### src/rtl/serial_tx_sequencer_pkg.sv
// Shared definitions for the serial transmit sequencer: FSM state encoding,
// shift-register command codes and Gray-code bit-index helpers.
package serial_tx_sequencer_pkg;

  typedef enum logic [1:0] {
    ST_IDLE  = 2'b00,
    ST_LOAD  = 2'b01,
    ST_SHIFT = 2'b10,
    ST_GAP   = 2'b11
  } state_t;

  localparam logic [1:0] SR_HOLD  = 2'b00;
  localparam logic [1:0] SR_RIGHT = 2'b01;
  localparam logic [1:0] SR_LEFT  = 2'b10;
  localparam logic [1:0] SR_LOAD  = 2'b11;

  // Gray code of the last bit index (3) in a 4-bit frame
  localparam logic [1:0] GRAY_LAST = 2'b10;

  function automatic logic [1:0] gray_step(input logic [1:0] g);
    logic [1:0] nxt;
    case (g)
      2'b00:   nxt = 2'b01;
      2'b01:   nxt = 2'b11;
      2'b11:   nxt = 2'b10;
      2'b10:   nxt = 2'b00;
      default: nxt = 2'b00;
    endcase
    return nxt;
  endfunction

  function automatic logic [1:0] gray_decode(input logic [1:0] g);
    return {g[1], g[1] ^ g[0]};
  endfunction

endpackage

### src/rtl/serial_tx_sequencer_gray_bitcounter.sv
// Two-bit Gray-coded bit index: clears to 00, steps 00-01-11-10 and wraps.
module gray_bitcounter
  import serial_tx_sequencer_pkg::*;
(
  input  logic       clock,
  input  logic       reset,
  input  logic       clear,
  input  logic       advance,
  output logic [1:0] count
);

  // Gray index register; clear has priority over advance
  always_ff @(posedge clock or posedge reset) begin
    if (reset) begin
      count <= 2'b00;
    end else if (clear) begin
      count <= 2'b00;
    end else if (advance) begin
      count <= gray_step(count);
    end else begin
      count <= count;
    end
  end

endmodule

### src/rtl/serial_tx_sequencer.sv
// Serialises one 4-bit word per frame onto serial_out, LSB or MSB first,
// driving a companion shift register and inserting GAP_CYCLES idle cycles.
module serial_tx_sequencer
  import serial_tx_sequencer_pkg::*;
#(
  parameter int GAP_CYCLES = 1
) (
  input  logic       clock,
  input  logic       reset,
  input  logic [3:0] data_in,
  input  logic       data_valid,
  output logic       data_ready,
  input  logic       direction,
  input  logic       hold,
  output logic [1:0] sr_sel,
  output logic       sr_enable,
  output logic [3:0] sr_load,
  output logic       serial_out,
  output logic       serial_valid,
  output logic [1:0] bit_count,
  output logic       frame_done,
  output logic       busy
);

  localparam logic [2:0] GAP_LAST = 3'((GAP_CYCLES > 0) ? GAP_CYCLES - 1 : 0);

  state_t     state_r;
  logic [3:0] word_r;
  logic       dir_r;
  logic [2:0] gap_cnt_r;
  logic       in_shift_s;
  logic       step_s;
  logic       clear_s;
  logic [1:0] idx_s;

  assign in_shift_s = (state_r == ST_SHIFT);
  assign step_s     = in_shift_s && !hold;
  assign clear_s    = !in_shift_s;
  assign idx_s      = gray_decode(bit_count);

  gray_bitcounter u_bitcnt (
    .clock   (clock),
    .reset   (reset),
    .clear   (clear_s),
    .advance (step_s),
    .count   (bit_count)
  );

  // Frame sequencing; the word and direction are captured only on accept
  always_ff @(posedge clock or posedge reset) begin
    if (reset) begin
      state_r   <= ST_IDLE;
      word_r    <= 4'b0000;
      dir_r     <= 1'b0;
      gap_cnt_r <= 3'd0;
    end else begin
      case (state_r)
        ST_IDLE: begin
          if (data_valid) begin
            word_r  <= data_in;
            dir_r   <= direction;
            state_r <= ST_LOAD;
          end else begin
            state_r <= ST_IDLE;
          end
        end
        ST_LOAD: begin
          gap_cnt_r <= 3'd0;
          state_r   <= ST_SHIFT;
        end
        ST_SHIFT: begin
          if (step_s && (bit_count == GRAY_LAST)) begin
            state_r <= (GAP_CYCLES > 0) ? ST_GAP : ST_IDLE;
          end else begin
            state_r <= ST_SHIFT;
          end
        end
        ST_GAP: begin
          if (gap_cnt_r == GAP_LAST) begin
            gap_cnt_r <= 3'd0;
            state_r   <= ST_IDLE;
          end else begin
            gap_cnt_r <= gap_cnt_r + 3'd1;
          end
        end
        default: state_r <= ST_IDLE;
      endcase
    end
  end

  // Shift-register command and serial bit, decoded from state; hold masks shifting
  always_comb begin
    sr_sel       = SR_HOLD;
    sr_enable    = 1'b0;
    serial_valid = 1'b0;
    serial_out   = 1'b0;
    frame_done   = 1'b0;
    case (state_r)
      ST_LOAD: begin
        sr_sel    = SR_LOAD;
        sr_enable = 1'b1;
      end
      ST_SHIFT: begin
        serial_out = dir_r ? word_r[2'd3 - idx_s] : word_r[idx_s];
        if (!hold) begin
          sr_sel       = dir_r ? SR_LEFT : SR_RIGHT;
          sr_enable    = 1'b1;
          serial_valid = 1'b1;
          frame_done   = (bit_count == GRAY_LAST);
        end else begin
          sr_sel    = SR_HOLD;
          sr_enable = 1'b0;
        end
      end
      default: begin
        sr_sel    = SR_HOLD;
        sr_enable = 1'b0;
      end
    endcase
  end

  assign sr_load    = word_r;
  assign data_ready = (state_r == ST_IDLE);
  assign busy       = (state_r != ST_IDLE);

endmodule

### config.mk
export PLATFORM = asap7
export DESIGN_NAME = serial_tx_sequencer
export DESIGN_NICKNAME = d
export VERILOG_FILES = /design/src/rtl/serial_tx_sequencer_pkg.sv /design/src/rtl/serial_tx_sequencer_gray_bitcounter.sv /design/src/rtl/serial_tx_sequencer.sv
export SDC_FILE = /design/constraint.sdc
export NUM_CORES = 1
export LEC_CHECK = 0
export BUFFER_PORTS_ARGS = -buffer_cell BUFx2_ASAP7_75t_R
export CORE_MARGIN = 0.75
export CORE_UTILIZATION = 45
export CORNER = TC
export DETAILED_ROUTE_END_ITERATION = 7
export PLACE_DENSITY = 0.82
export REMOVE_ABC_BUFFERS = 1
export SYNTH_ARGS = -nofsm -noshare
export SYNTH_HDL_FRONTEND = slang
export SYNTH_SLANG_ARGS = --single-unit
### constraint.sdc
# times in ps, capacitances in fF
create_clock -name clock -period 245 [get_ports clock]
set_input_delay 49 -clock clock [delete_from_list [all_inputs] [get_ports clock]]
set_output_delay 49 -clock clock [all_outputs]
set_load 0.5 [all_outputs]
After elaboration in Yosys (flattened, before gate mapping). Index checks and enable logic that the tools add are counted.

Bitwise gates (word level): 1. Multiplexer cells: 23. Reductions and logical operators: 9. Magnitude comparators: 2. Add/subtract/negate cells: 2. Equality and inequality tests: 8.

Operators with widths (number): $pmux 2 s4 (2); $mux 1 (10); $mux 2 (5); $eq 2x2->1 const B (4); $lt 2x3->1 const B (2); $pmux 3 s2 (1); $bmux 1 s2 (2); $eq 2x1->1 const B (2); $logic_not 2->1 (2); $pmux 2 s2 (1); $reduce_bool 2->1 (2); $add 3x1->3 const B (1); $logic_not 3->1 (1); $mux 3 (1); $logic_and 1x1->1 (2); $ne 2x1->1 const B (1); $ne 2x2->1 const B (1); $pmux 1 s2 (1); $reduce_and 2->1 (1); $sub 2x2->2 const A (1); $logic_not 1->1 (1); $xor 1x1->1 (1).

Input bits: 9. Word-level logic and storage cells: 50. Bits in registers: 12. Output and inout bits: 14.

Depth between registers and ports, before layout. Gate-level depths: netlist of the first run.

Depth after elaboration: 6. Gate-level depth with buffers: 5. Mapped depth without buffers: 4.

Cells and area by module. From an unflattened synthesis of the first run, not the netlist that was laid out.

Cells, all modules: 78. Area total of the unflattened synthesis: 10.323 um^2.

By module, submodules not included: serial_tx_sequencer (instances 1, sequential area each 3.791 um^2, cells each 66, area each 8.850 um^2); gray_bitcounter (instances 1, sequential area each 0.758 um^2, cells each 12, area each 1.473 um^2).

Least setup slack after synthesis of the first run. Ideal clock, no wire load.

Path type: register to output. From: reg u_bitcnt.count[1]. To: out serial_out. Path slack: 35.8 ps. Path buffers: 0. Required time: 196.0 ps. Arrival: 160.2 ps. Stages on the path, launching flop included: 4. Cells stage by stage: DFFASRHQNx1 XNOR2x2 OA211x2 OA21x2.

Longest elaborated chain between the ends: 6. Elaborated cells between the ends (all ways): 8. Classes of those cells: add/sub (1); mux (6); bitwise (1).

Ends and longest elaborated chain: from (decl) (RTL line serial_tx_sequencer_gray_bitcounter.sv:9) `output logic [1:0] count`; from (signal assigned) (RTL line serial_tx_sequencer_gray_bitcounter.sv:19) `count <= gray_step(count);`; from (signal assigned) (RTL line serial_tx_sequencer_gray_bitcounter.sv:21) `count <= count;`; $xor 1x1->1 (RTL line serial_tx_sequencer_pkg.sv:33) `return {g[1], g[1] ^ g[0]};`; $sub 2x2->2 (RTL line serial_tx_sequencer.sv:104) `serial_out = dir_r ? word_r[2'd3 - idx_s] : word_r[idx_s];`; $bmux 1 s2 (RTL line serial_tx_sequencer.sv:104); $mux 1 (implied by the code) (RTL line serial_tx_sequencer.sv:104); $mux 1 (*) (RTL line serial_tx_sequencer.sv:104); $mux 1 (*) (RTL line serial_tx_sequencer.sv:98) `case (state_r)`; to (decl) (RTL line serial_tx_sequencer.sv:18) `output logic serial_out,`.

Every way passes the cells marked *; elsewhere a longest branch is shown, timed or not. The select of a mux whose other input is x is not followed.

Final worst setup path of the first run. Ends and elaborated chain as after synthesis.

==> results of run 1 <==
-- path summary, 6_finish.rpt --
kind / startpoint / endpoint / slack (ps) / depth (start not counted)
min in group clock: data_in[2] / sr_load[2]$_DFFE_PP0P_ / 28 / 2
worst min register to register: gap_cnt_r[0]$_DFFE_PP0P_ / gap_cnt_r[0]$_DFFE_PP0P_ / 78 / 1
worst max register to register: state_r[0]$_DFFE_PP0P_ / state_r[0]$_DFFE_PP0P_ / 28 / 5
worst min-delay path: reset / gap_cnt_r[2]$_DFFE_PP0P_ / 26 / 2
max in group asynchronous: reset / sr_load[3]$_DFFE_PP0P_ / 194 / 2
worst max-delay path: u_bitcnt.count[1]$_DFFE_PP0P_ / serial_out / -29 / 4
-- sequential cells by signal, summed over array words and instances (netlist names) --
| register | flops |
|---|---|
| dir_r | 1 |
| gap_cnt_r | 3 |
| sr_load | 4 |
| state_r | 2 |
| u_bitcnt.count | 2 |
-- final cells by class --
type / count / area [um2] / share of cell area
Sequential cell: 12 / 4.55 / 0.320
Multi-Input combinational cell: 43 / 4.53 / 0.319
Timing Repair Buffer: 29 / 2.43 / 0.171
Tap cell: 34 / 0.991 / 0.0697
Inverter: 16 / 0.787 / 0.0554
Tie cell: 12 / 0.525 / 0.0369
Clock buffer: 4 / 0.394 / 0.0277
-- layout by cell type (no fill, tap or decap) --
cell | Yosys | routed
AND2x2 | 7 | 6
AND2x4 | 1 | 2
AND3x4 | 1 | 2
AND4x1 | 1 | 1
AO21x1 | 11 | 11
AO32x1 | 1 | 1
AOI211x1 | 1 | 1
BUFx2 | 0 | 18
BUFx3 | 0 | 12
BUFx6f | 1 | 2
BUFx8 | 0 | 1
DFFASRHQNx1 | 12 | 12
INVx1 | 14 | 12
INVx2 | 0 | 2
INVx3 | 2 | 2
NAND2x1 | 4 | 4
OA211x2 | 3 | 3
OA21x2 | 8 | 8
OR2x2 | 1 | 1
OR3x1 | 1 | 1
OR3x2 | 1 | 1
TIEHIx1 | 1 | 12
XNOR2x2 | 1 | 1
-- synthesized netlist by cell type --
| master | number | area, um2 |
|---|---|---|
| DFFASRHQNx1 | 12 | 4.55 |
| OR3x2 | 1 | 0.102 |
| OR2x2 | 1 | 0.0875 |
| TIEHIx1 | 1 | 0.0437 |
| AND4x1 | 1 | 0.102 |
| OA21x2 | 8 | 0.816 |
| AOI211x1 | 1 | 0.175 |
| OA211x2 | 3 | 0.350 |
| AND3x4 | 1 | 0.204 |
| AO32x1 | 1 | 0.117 |
| AND2x2 | 7 | 0.612 |
| XNOR2x2 | 1 | 0.160 |
| NAND2x1 | 4 | 0.350 |
| AND3x2 | 1 | 0.102 |
| BUFx6f | 1 | 0.146 |
| AND2x4 | 1 | 0.146 |
| INVx3 | 2 | 0.146 |
| OR3x1 | 1 | 0.0875 |
| AO21x1 | 11 | 0.962 |
| INVx1 | 14 | 0.612 |
-- per-layer routing --
metal | share of wire | global-route usage | vias to the layer above
M1 | - | - | 310
M2 | 0.36 | 0.157 | 464
M3 | 0.50 | 0.149 | 56
M4 | 0.095 | 0.0248 | 16
M5 | 0.035 | 0.0306 | 0
M6 | 0 | 0 | 0
M7 | 0 | 0 | -
-- critical path: stages, from the launching register on --
cell and delay, ps:
DFFASRHQNx1 68, XNOR2x2 40, OA211x2 35, OA21x2 24, BUFx3 17
-- through the flow --
step                      hold slack, ps  setup WS (ps)  instance area [um2]  cells  total power [W]
after global routing                25.7          -35.0                 14.2    150         0.000348
final                               26.4          -28.8                 14.2    150         0.000335
after CTS                           27.4          -28.7                 14.0    148         0.000321
after floorplan                     52.6           35.8                 10.2     83         0.000201
after global placement              75.2           16.9                 12.8    139         0.000245
after detailed placement            75.1           14.2                 12.8    139         0.000248
-- timing repair --
| action | in CTS | in global routing |
|---|---|---|
| resized for setup | 11 | 2 |
| pin swaps | 6 | 3 |
| endpoints found under the hold margin | 0 | 0 |
| setup buffers | 5 | 2 |
| endpoints found under the setup margin | 6 | 7 |
-- kinds of logic after synthesis --
logic type	Yosys count	synth area share
buf+inv	17	0.0916
xor+xnor	1	0.0162
simple gates	18	0.182
other cells	1	0.00443
flops	12	0.461
compound gates	24	0.245
-- power by group through the flow --
stage | clock (W) | combinational (W) | sequential, W
3_3_place_gp | 0 | 0.000149 | 0.0000966
6_report | 0.0000451 | 0.000196 | 0.0000942
4_1_cts | 0.0000450 | 0.000183 | 0.0000935
2_1_floorplan | 0 | 0.000106 | 0.0000949
3_5_place_dp | 0 | 0.000150 | 0.0000975
5_1_grt | 0.0000472 | 0.000206 | 0.0000954
==> metrics.md, run 1 <==
| Metric | Value |
|---|---|
| Sw Pwr | `0.000112 W` |
| Logic pwr share | `0.584` |
| Post-Syn Area per Cell | `0.135 um2` |
| CP startpoint kind | `register` |
| Failing checks | `setup timing` |
| Post-synth cell types | `20` |
| Pre-antenna DRT Iters | `1` |
| Final Cycle Share | `1.12` |
| Max-cap violations | `0` |
| Core Region | `21.3 um2` |
| Clock Power Share | `0.135` |
| Die H | `6.18 um` |
| Wire length of the first global-routing pass | `332 um` |
| Pins Over Slew Limit | `0` |
| # DRC | `0` |
| Sequential share of power | `0.281` |
| Layout cell share with drive strength beyond 1 | `0.526` |
| Min-Delay Path Class | `in -> async` |
| Clock Latency Late Sink | `between 40 and 50 ps` |
| Register area share after synthesis | `0.461` |
| Die Width | `between 6 and 7 um` |
| Measured slew at the worst slew-check pin | `~100 ps` |
| WL M2 | `about 73 um` |
| Gate Count Post-Synth | `73` |
| Status | `finished with violations` |
| Boundary Pins | `23` |
| Netlist Area Pre-Place | `9.87 um2` |
| Die ar. | `~38 um2` |
| Crit path kind | `reg -> out` |
| Final min period | `274 ps` |
| Routed WL | `201 um` |
| Clock buffer depth | `2` |
| Hold Violations, Final | `0` |
| Root buffer cell | `BUFx2` |
| Total track usage | `0.0736` |
| M4 wire len | `19 um` |
| # fillers | `114` |
| Grt ovf | `0` |
| CP Capture Type | `primary output` |
| Yosys warns | `1` |
| Power per cell area | `23600 mW/mm2` |
| Slew margin rel. | `0.681` |
| Clk sink count | `12` |
| Static Leak | `11.1 nW` |
| Nets | `126` |
| RSZ-0062 raised after global routing | `true` |
| Yosys reg bits | `12` |
| Vias in the first global route | `roughly 790` |
| Required @ worst endpoint | `196 ps` |
| Routed len/inst | `1.34 um` |
| CTS H-tree depth | `1` |
| Routability cong. | `between 0.4 and 0.5` |
| Num CTS Buffers | `3` |
| Drt via density | `5.64` |
| Min setup slack post-route | `-28.8 ps` |
| Port Buffer Count | `22` |
| M3 wire length | `101 um` |
| Net Sw Frac | `0.334` |
| Routed via count | `approximately 850` |
| Setup Skew | `~3 ps` |
| Remaining antenna violation count | `0` |
| P_int | `around 0.00022 W` |
| DR iter-0 viols | `0` |
| Detailed Place HPWL | `148 um` |
| # diodes | `0` |
| Area Growth Syn to Fin | `44.0%` |
| Critical Path Fanout Max | `3` |
| Largest net degree at the start of global routing | `13` |
| Finish-stage setup viols | `7` |
| Hold-fix buffers at CTS | `0` |
| Fmax | `approximately 3700 MHz` |
| Worst vdd ir | `7.70 mV` |
| # rows | `17` |
| Clk slew on worst S/H paths | `23 ps` |
| CTS tree | `built` |
| Starting density of the core | `0.463` |
| Core Util, Final | `0.667` |
| WP data arrival | `about 220 ps` |
| Setup TNS | `-70.2 ps` |
Power figures use the tool's default switching activity.
==> inputs of run 2 (changes only) <==
Settings changed: CTS_BUF_LIST from default to BUFx8_ASAP7_75t_R.
==> metrics.md, run 2 (synthesis gave the netlist of run 1 again) <==
| Metric | Value |
|---|---|
| Status | `finished with violations` |
| Failing checks | `setup timing` |
| Measured slew at the worst slew-check pin | `101 ps` |
| Critical Path Fanout Max | `3` |
| CP startpoint kind | `register` |
| WP data arrival | `between 200 and 250 ps` |
| Die H | `6.18 um` |
| Max-cap violations | `0` |
| # DRC | `0` |
| Clk sink count | `12` |
| Required @ worst endpoint | `around 200 ps` |
| Routed WL | `207 um` |
| Clock Latency Late Sink | `around 43 ps` |
| Fin area | `14.7 um2` |
| CP Cell Sequence | `XNOR2x2, OA211x2, OA21x2, BUFx3` |
| Final Cycle Share | `1.11` |
| Vias in the first global route | `797` |
| Most frequent cells in the layout | `BUFx2 (16), BUFx3 (15), INVx1 (12), DFFASRHQNx1 (12), TIEHIx1 (12)` |
| Clk slew on worst S/H paths | `between 10 and 15 ps` |
| Nets | `129` |
| Min setup slack post-route | `-27.4 ps` |
| Die ar. | `38.2 um2` |
| Core Region | `21.3 um2` |
| Hold-fix buffers at CTS | `0` |
| Worst vdd ir | `~8.1 mV` |
| Routed via count | `835` |
| Core Util, Final | `0.690` |
| Detailed Place HPWL | `approximately 150 um` |
| Pins Over Slew Limit | `0` |
| CP max-delay cell | `DFFASRHQNx1` |
| Root buffer cell | `BUFx8` |
| # diodes | `0` |
| Num CTS Buffers | `3` |
| Buf+Inv Stages, Crit Path | `1` |
| Hold_ws | `28.5 ps` |
| Static Leak | `11.8 nW` |
| Hold Violations, Final | `0` |
| Drt via density | `5.46` |
| DR iter-0 viols | `1` |
| RSZ-0062 raised after global routing | `true` |
| CTS tree | `built` |
| Setup TNS | `-39.1 ps` |
| Boundary Pins | `23` |
| Area Growth Syn to Fin | `49.0%` |
| Largest net degree at the start of global routing | `13` |
| Placed inst area | `12.8 um2` |
| Crit path largest cell delay | `64 ps` |
| Power per cell area | `about 25000 mW/mm2` |
| Starting density of the core | `0.463` |
| Die Width | `6.18 um` |
| CTS H-tree depth | `1` |
| Layout cell share with drive strength beyond 1 | `0.538` |
| Wire length of the first global-routing pass | `335 um` |
| Top Family by Delay on Critical Path | `flip-flops` |
| Pre-antenna DRT Iters | `2` |
| Routability cong. | `0.497` |
| Setup Skew | `1.16 ps` |
| # fillers | `between 100 and 150` |
| Finish-stage setup viols | `5` |
| Port Buffer Count | `22` |
| Fmax | `3670 MHz` |
| # rows | `17` |
| Largest register FFs | `4` |
| Min-Delay Path Class | `in -> async` |
| Slew margin rel. | `0.683` |
| Remaining antenna violation count | `0` |
| Total track usage | `0.0755` |
| Final min period | `~270 ps` |
| Most common cell after layout, fill and taps aside | `BUFx2` |
| CP Capture Type | `primary output` |
| Clock buffer depth | `2` |
| Crit path kind | `reg -> out` |
| Routed len/inst | `roughly 1.4 um` |
| Grt ovf | `0` |
-- run 2: changes by cell type in the layout (fill, tap and decap cells not counted) --
cell and delta:
BUFx6f -1, BUFx3 +3, BUFx2 -2, BUFx8 +3
-- run 2: path summary, 6_finish.rpt --
| kind | slack [ps] | startpoint | cells after the start | to |
|---|---|---|---|---|
| setup reg to reg | 36 | state_r[0]$_DFFE_PP0P_ | 5 | state_r[0]$_DFFE_PP0P_ |
| setup / recovery | -27 | u_bitcnt.count[1]$_DFFE_PP0P_ | 4 | serial_out |
| hold reg to reg | 81 | gap_cnt_r[0]$_DFFE_PP0P_ | 1 | gap_cnt_r[0]$_DFFE_PP0P_ |
| hold / removal | 29 | reset | 2 | u_bitcnt.count[0]$_DFFE_PP0P_ |
| max in group asynchronous | 196 | reset | 2 | gap_cnt_r[1]$_DFFE_PP0P_ |
| min in group clock | 30 | data_in[2] | 2 | sr_load[2]$_DFFE_PP0P_ |
-- run 2: worst register-to-register path: cells and delay by family, from the launching register on --
| kind | cells | stage delay, ps |
|---|---|---|
| simple gates | 3 | 85 |
| flops | 1 | 74 |
| buf+inv | 2 | 45 |
-- run 2: power breakdown --
group,leakage (nW),switching (W),total (W),internal (W)
combinational,8.88,0.0000762,0.000199,0.000123
sequential,2.00,0.0000171,0.0000944,0.0000773
clock,0.955,0.0000205,0.0000755,0.0000550
-- run 2: metrics by stage --
step	instances	total power, W	worst slack (ps)
floorplan	83	0.000201	35.8
global placement	139	0.000245	16.9
detailed placement	139	0.000248	14.2
CTS	149	0.000356	-27.1
global route	153	0.000384	-32.4
finish	153	0.000369	-27.4
-- run 2: repair_timing --
action / in CTS / in global routing
setup buffers: 6 / 4
setup endpoints to repair: 5 / 7
pin swaps: 6 / 1
gates resized for setup: 11 / 0
-- run 2: routing by layer --
metal	up-vias	wire, um	global-route usage
M1	316	-	-
M2	444	72	0.155
M3	58	103	0.153
M4	17	21	0.0177
M5	0	10	0.0453
M6	0	0	0
M7	-	0	0
-- run 2: layout make-up --
class | instances | area, um2 | area share
clock buffer | 4 | 0.700 | 0.0476
inverter | 16 | 0.787 | 0.0535
multi-input combinational | 43 | 4.53 | 0.308
sequential | 12 | 4.55 | 0.309
tap | 34 | 0.991 | 0.0674
tie | 12 | 0.525 | 0.0357
timing repair buffer | 32 | 2.62 | 0.178
==> inputs of run 3 (changes only) <==
Settings changed: CORE_UTILIZATION 45 to 40, PLACE_DENSITY 0.82 to 0.75.
==> metrics.md, run 3 (synthesis gave the netlist of run 1 again) <==
| Metric | Value |
|---|---|
| Status | `finished with violations` |
| Failing checks | `setup timing` |
| Die Width | `around 6.5 um` |
| Remaining antenna violation count | `0` |
| Top Family by Delay on Critical Path | `flip-flops` |
| Worst vdd ir | `between 8 and 9 mV` |
| Root buffer cell | `BUFx8` |
| Clock Latency Late Sink | `43 ps` |
| Largest net degree at the start of global routing | `13` |
| Vias in the first global route | `approximately 800` |
| Crit path kind | `reg -> out` |
| CP startpoint kind | `register` |
| CP Cell Sequence | `XNOR2x2, OA211x2, OA21x2, BUFx3` |
| Drt via density | `5.40` |
| Setup Skew | `1.25 ps` |
| Final min period | `268 ps` |
| CP max-delay cell | `DFFASRHQNx1` |
| Core Region | `23.9 um2` |
| WP data arrival | `219 ps` |
| Routability cong. | `0.503` |
| Buf+Inv Stages, Crit Path | `1` |
| Slew margin rel. | `0.675` |
| Clk slew on worst S/H paths | `12 ps` |
| Final Cycle Share | `1.09` |
| Most common cell after layout, fill and taps aside | `BUFx2` |
| Max-cap violations | `0` |
| Crit Reg-Reg Endpoint | `state_r[0]$_DFFE_PP0P_` |
| Routed len/inst | `1.31 um` |
| Pins Over Slew Limit | `0` |
| Boundary Pins | `23` |
| Setup TNS | `-46.5 ps` |
| Detailed Place HPWL | `143 um` |
| Routed WL | `202 um` |
| Starting density of the core | `0.413` |
| Finish-stage setup viols | `6` |
| CTS H-tree depth | `1` |
| Fmax | `3730 MHz` |
| Pre-antenna DRT Iters | `2` |
| Grt ovf | `0` |
| Die ar. | `41.8 um2` |
| Num CTS Buffers | `3` |
| Port Buffer Count | `22` |
| Required @ worst endpoint | `196 ps` |
| Clock buffer depth | `2` |
| Wire length of the first global-routing pass | `approximately 320 um` |
| RSZ-0062 raised after global routing | `true` |
| Routed via count | `832` |
| Largest register FFs | `4` |
| Die H | `approximately 6.5 um` |
| Min-Delay Path Class | `in -> async` |
| Reg-to-reg slack, setup | `around 15 ps` |
| Total track usage | `0.0627` |
| Hold Violations, Final | `0` |
| Critical Path Fanout Max | `2` |
| Clk sink count | `12` |
| Power per cell area | `between 20000 and 30000 mW/mm2` |
| # fillers | `143` |
| DR iter-0 viols | `17` |
| CTS tree | `built` |
| Area Growth Syn to Fin | `49.5%` |
| Most frequent cells in the layout | `BUFx2 (15), BUFx3 (14), INVx1 (12), DFFASRHQNx1 (12), TIEHIx1 (12)` |
| RR Startpoint | `state_r[0]$_DFFE_PP0P_` |
| Layout cell share with drive strength beyond 1 | `0.534` |
| # diodes | `0` |
| R2R depth | `6` |
| Min setup slack post-route | `-22.8 ps` |
| CP Capture Type | `primary output` |
| Static Leak | `roughly 12 nW` |
| Non-filler cells, final | `~150` |
| Post-Place Cells | `141` |
| Crit path largest cell delay | `61 ps` |
| Measured slew at the worst slew-check pin | `104 ps` |
| # DRC | `0` |
| Hold-fix buffers at CTS | `0` |
| # rows | `18` |
| Nets | `128` |
==> run 3: cell count changes in the layout (fill, tap and decap cells not counted), sizes merged <==
cell | before | now
BUF | 36 | 35
==> run 3: final cells by class <==
| type | instances | area, um2 | area share |
|---|---|---|---|
| Sequential cell | 12 | 4.55 | 0.308 |
| Multi-Input combinational cell | 43 | 4.53 | 0.307 |
| Timing Repair Buffer | 31 | 2.61 | 0.177 |
| Tap cell | 36 | 1.05 | 0.0711 |
| Inverter | 16 | 0.787 | 0.0534 |
| Clock buffer | 4 | 0.700 | 0.0474 |
| Tie cell | 12 | 0.525 | 0.0356 |
==> run 3: routing by layer <==
| layer | vias up | routed length [um] | GRT usage | part of all wire |
|---|---|---|---|---|
| M1 | 314 | - | - | - |
| M2 | 449 | 67 | 0.115 | 0.33 |
| M3 | 56 | 100 | 0.125 | 0.50 |
| M4 | 13 | 21 | 0.0333 | 0.10 |
| M5 | 0 | 12 | 0.0366 | 0.059 |
| M6 | 0 | 0 | 0 | 0 |
| M7 | - | 0 | 0 | 0 |
==> run 3: through the flow <==
| stage | worst slack [ps] | hold slack [ps] | power, W | cell area [um2] | util |
|---|---|---|---|---|---|
| final | -22.8 | 28.6 | 0.000370 | 14.8 | 0.618 |
| after global routing | -26.7 | 29.3 | 0.000384 | 14.8 | 0.618 |
| after CTS | -22.5 | 29.0 | 0.000357 | 14.5 | 0.607 |
| after detailed placement | 15.6 | 75.4 | 0.000247 | 12.9 | 0.538 |
| after global placement | 16.8 | 74.8 | 0.000245 | 12.9 | 0.538 |
| after floorplan | 35.8 | 52.6 | 0.000201 | 10.2 | - |
==> run 3: report_power, final <==
part | switching [W] | internal [W]
Sequential | 0.0000167 | 0.0000773
Combinational | 0.0000760 | 0.000125
Clock | 0.0000203 | 0.0000550
Total | 0.000113 | 0.000257
==> run 3: how the worst max path moves through the flow <==
| stage | start | to | slack [ps] | depth (start not counted) |
|---|---|---|---|---|
| after global routing | dir_r$_DFFE_PP0P_ | serial_out | -27 | 4 |
| after global placement | u_bitcnt.count[1]$_DFFE_PP0P_ | serial_out | 17 | 4 |
| after detailed placement | u_bitcnt.count[1]$_DFFE_PP0P_ | serial_out | 16 | 4 |
| after CTS | dir_r$_DFFE_PP0P_ | serial_out | -23 | 4 |
| final | dir_r$_DFFE_PP0P_ | serial_out | -23 | 4 |
| after floorplan | u_bitcnt.count[1]$_DFFE_PP0P_ | serial_out | 36 | 3 |
==> run 3: what timing repair did <==
item,in CTS,in global routing
pin swaps,5,1
resized for setup,11,2
setup buffers,7,2
endpoints found under the setup margin,5,7
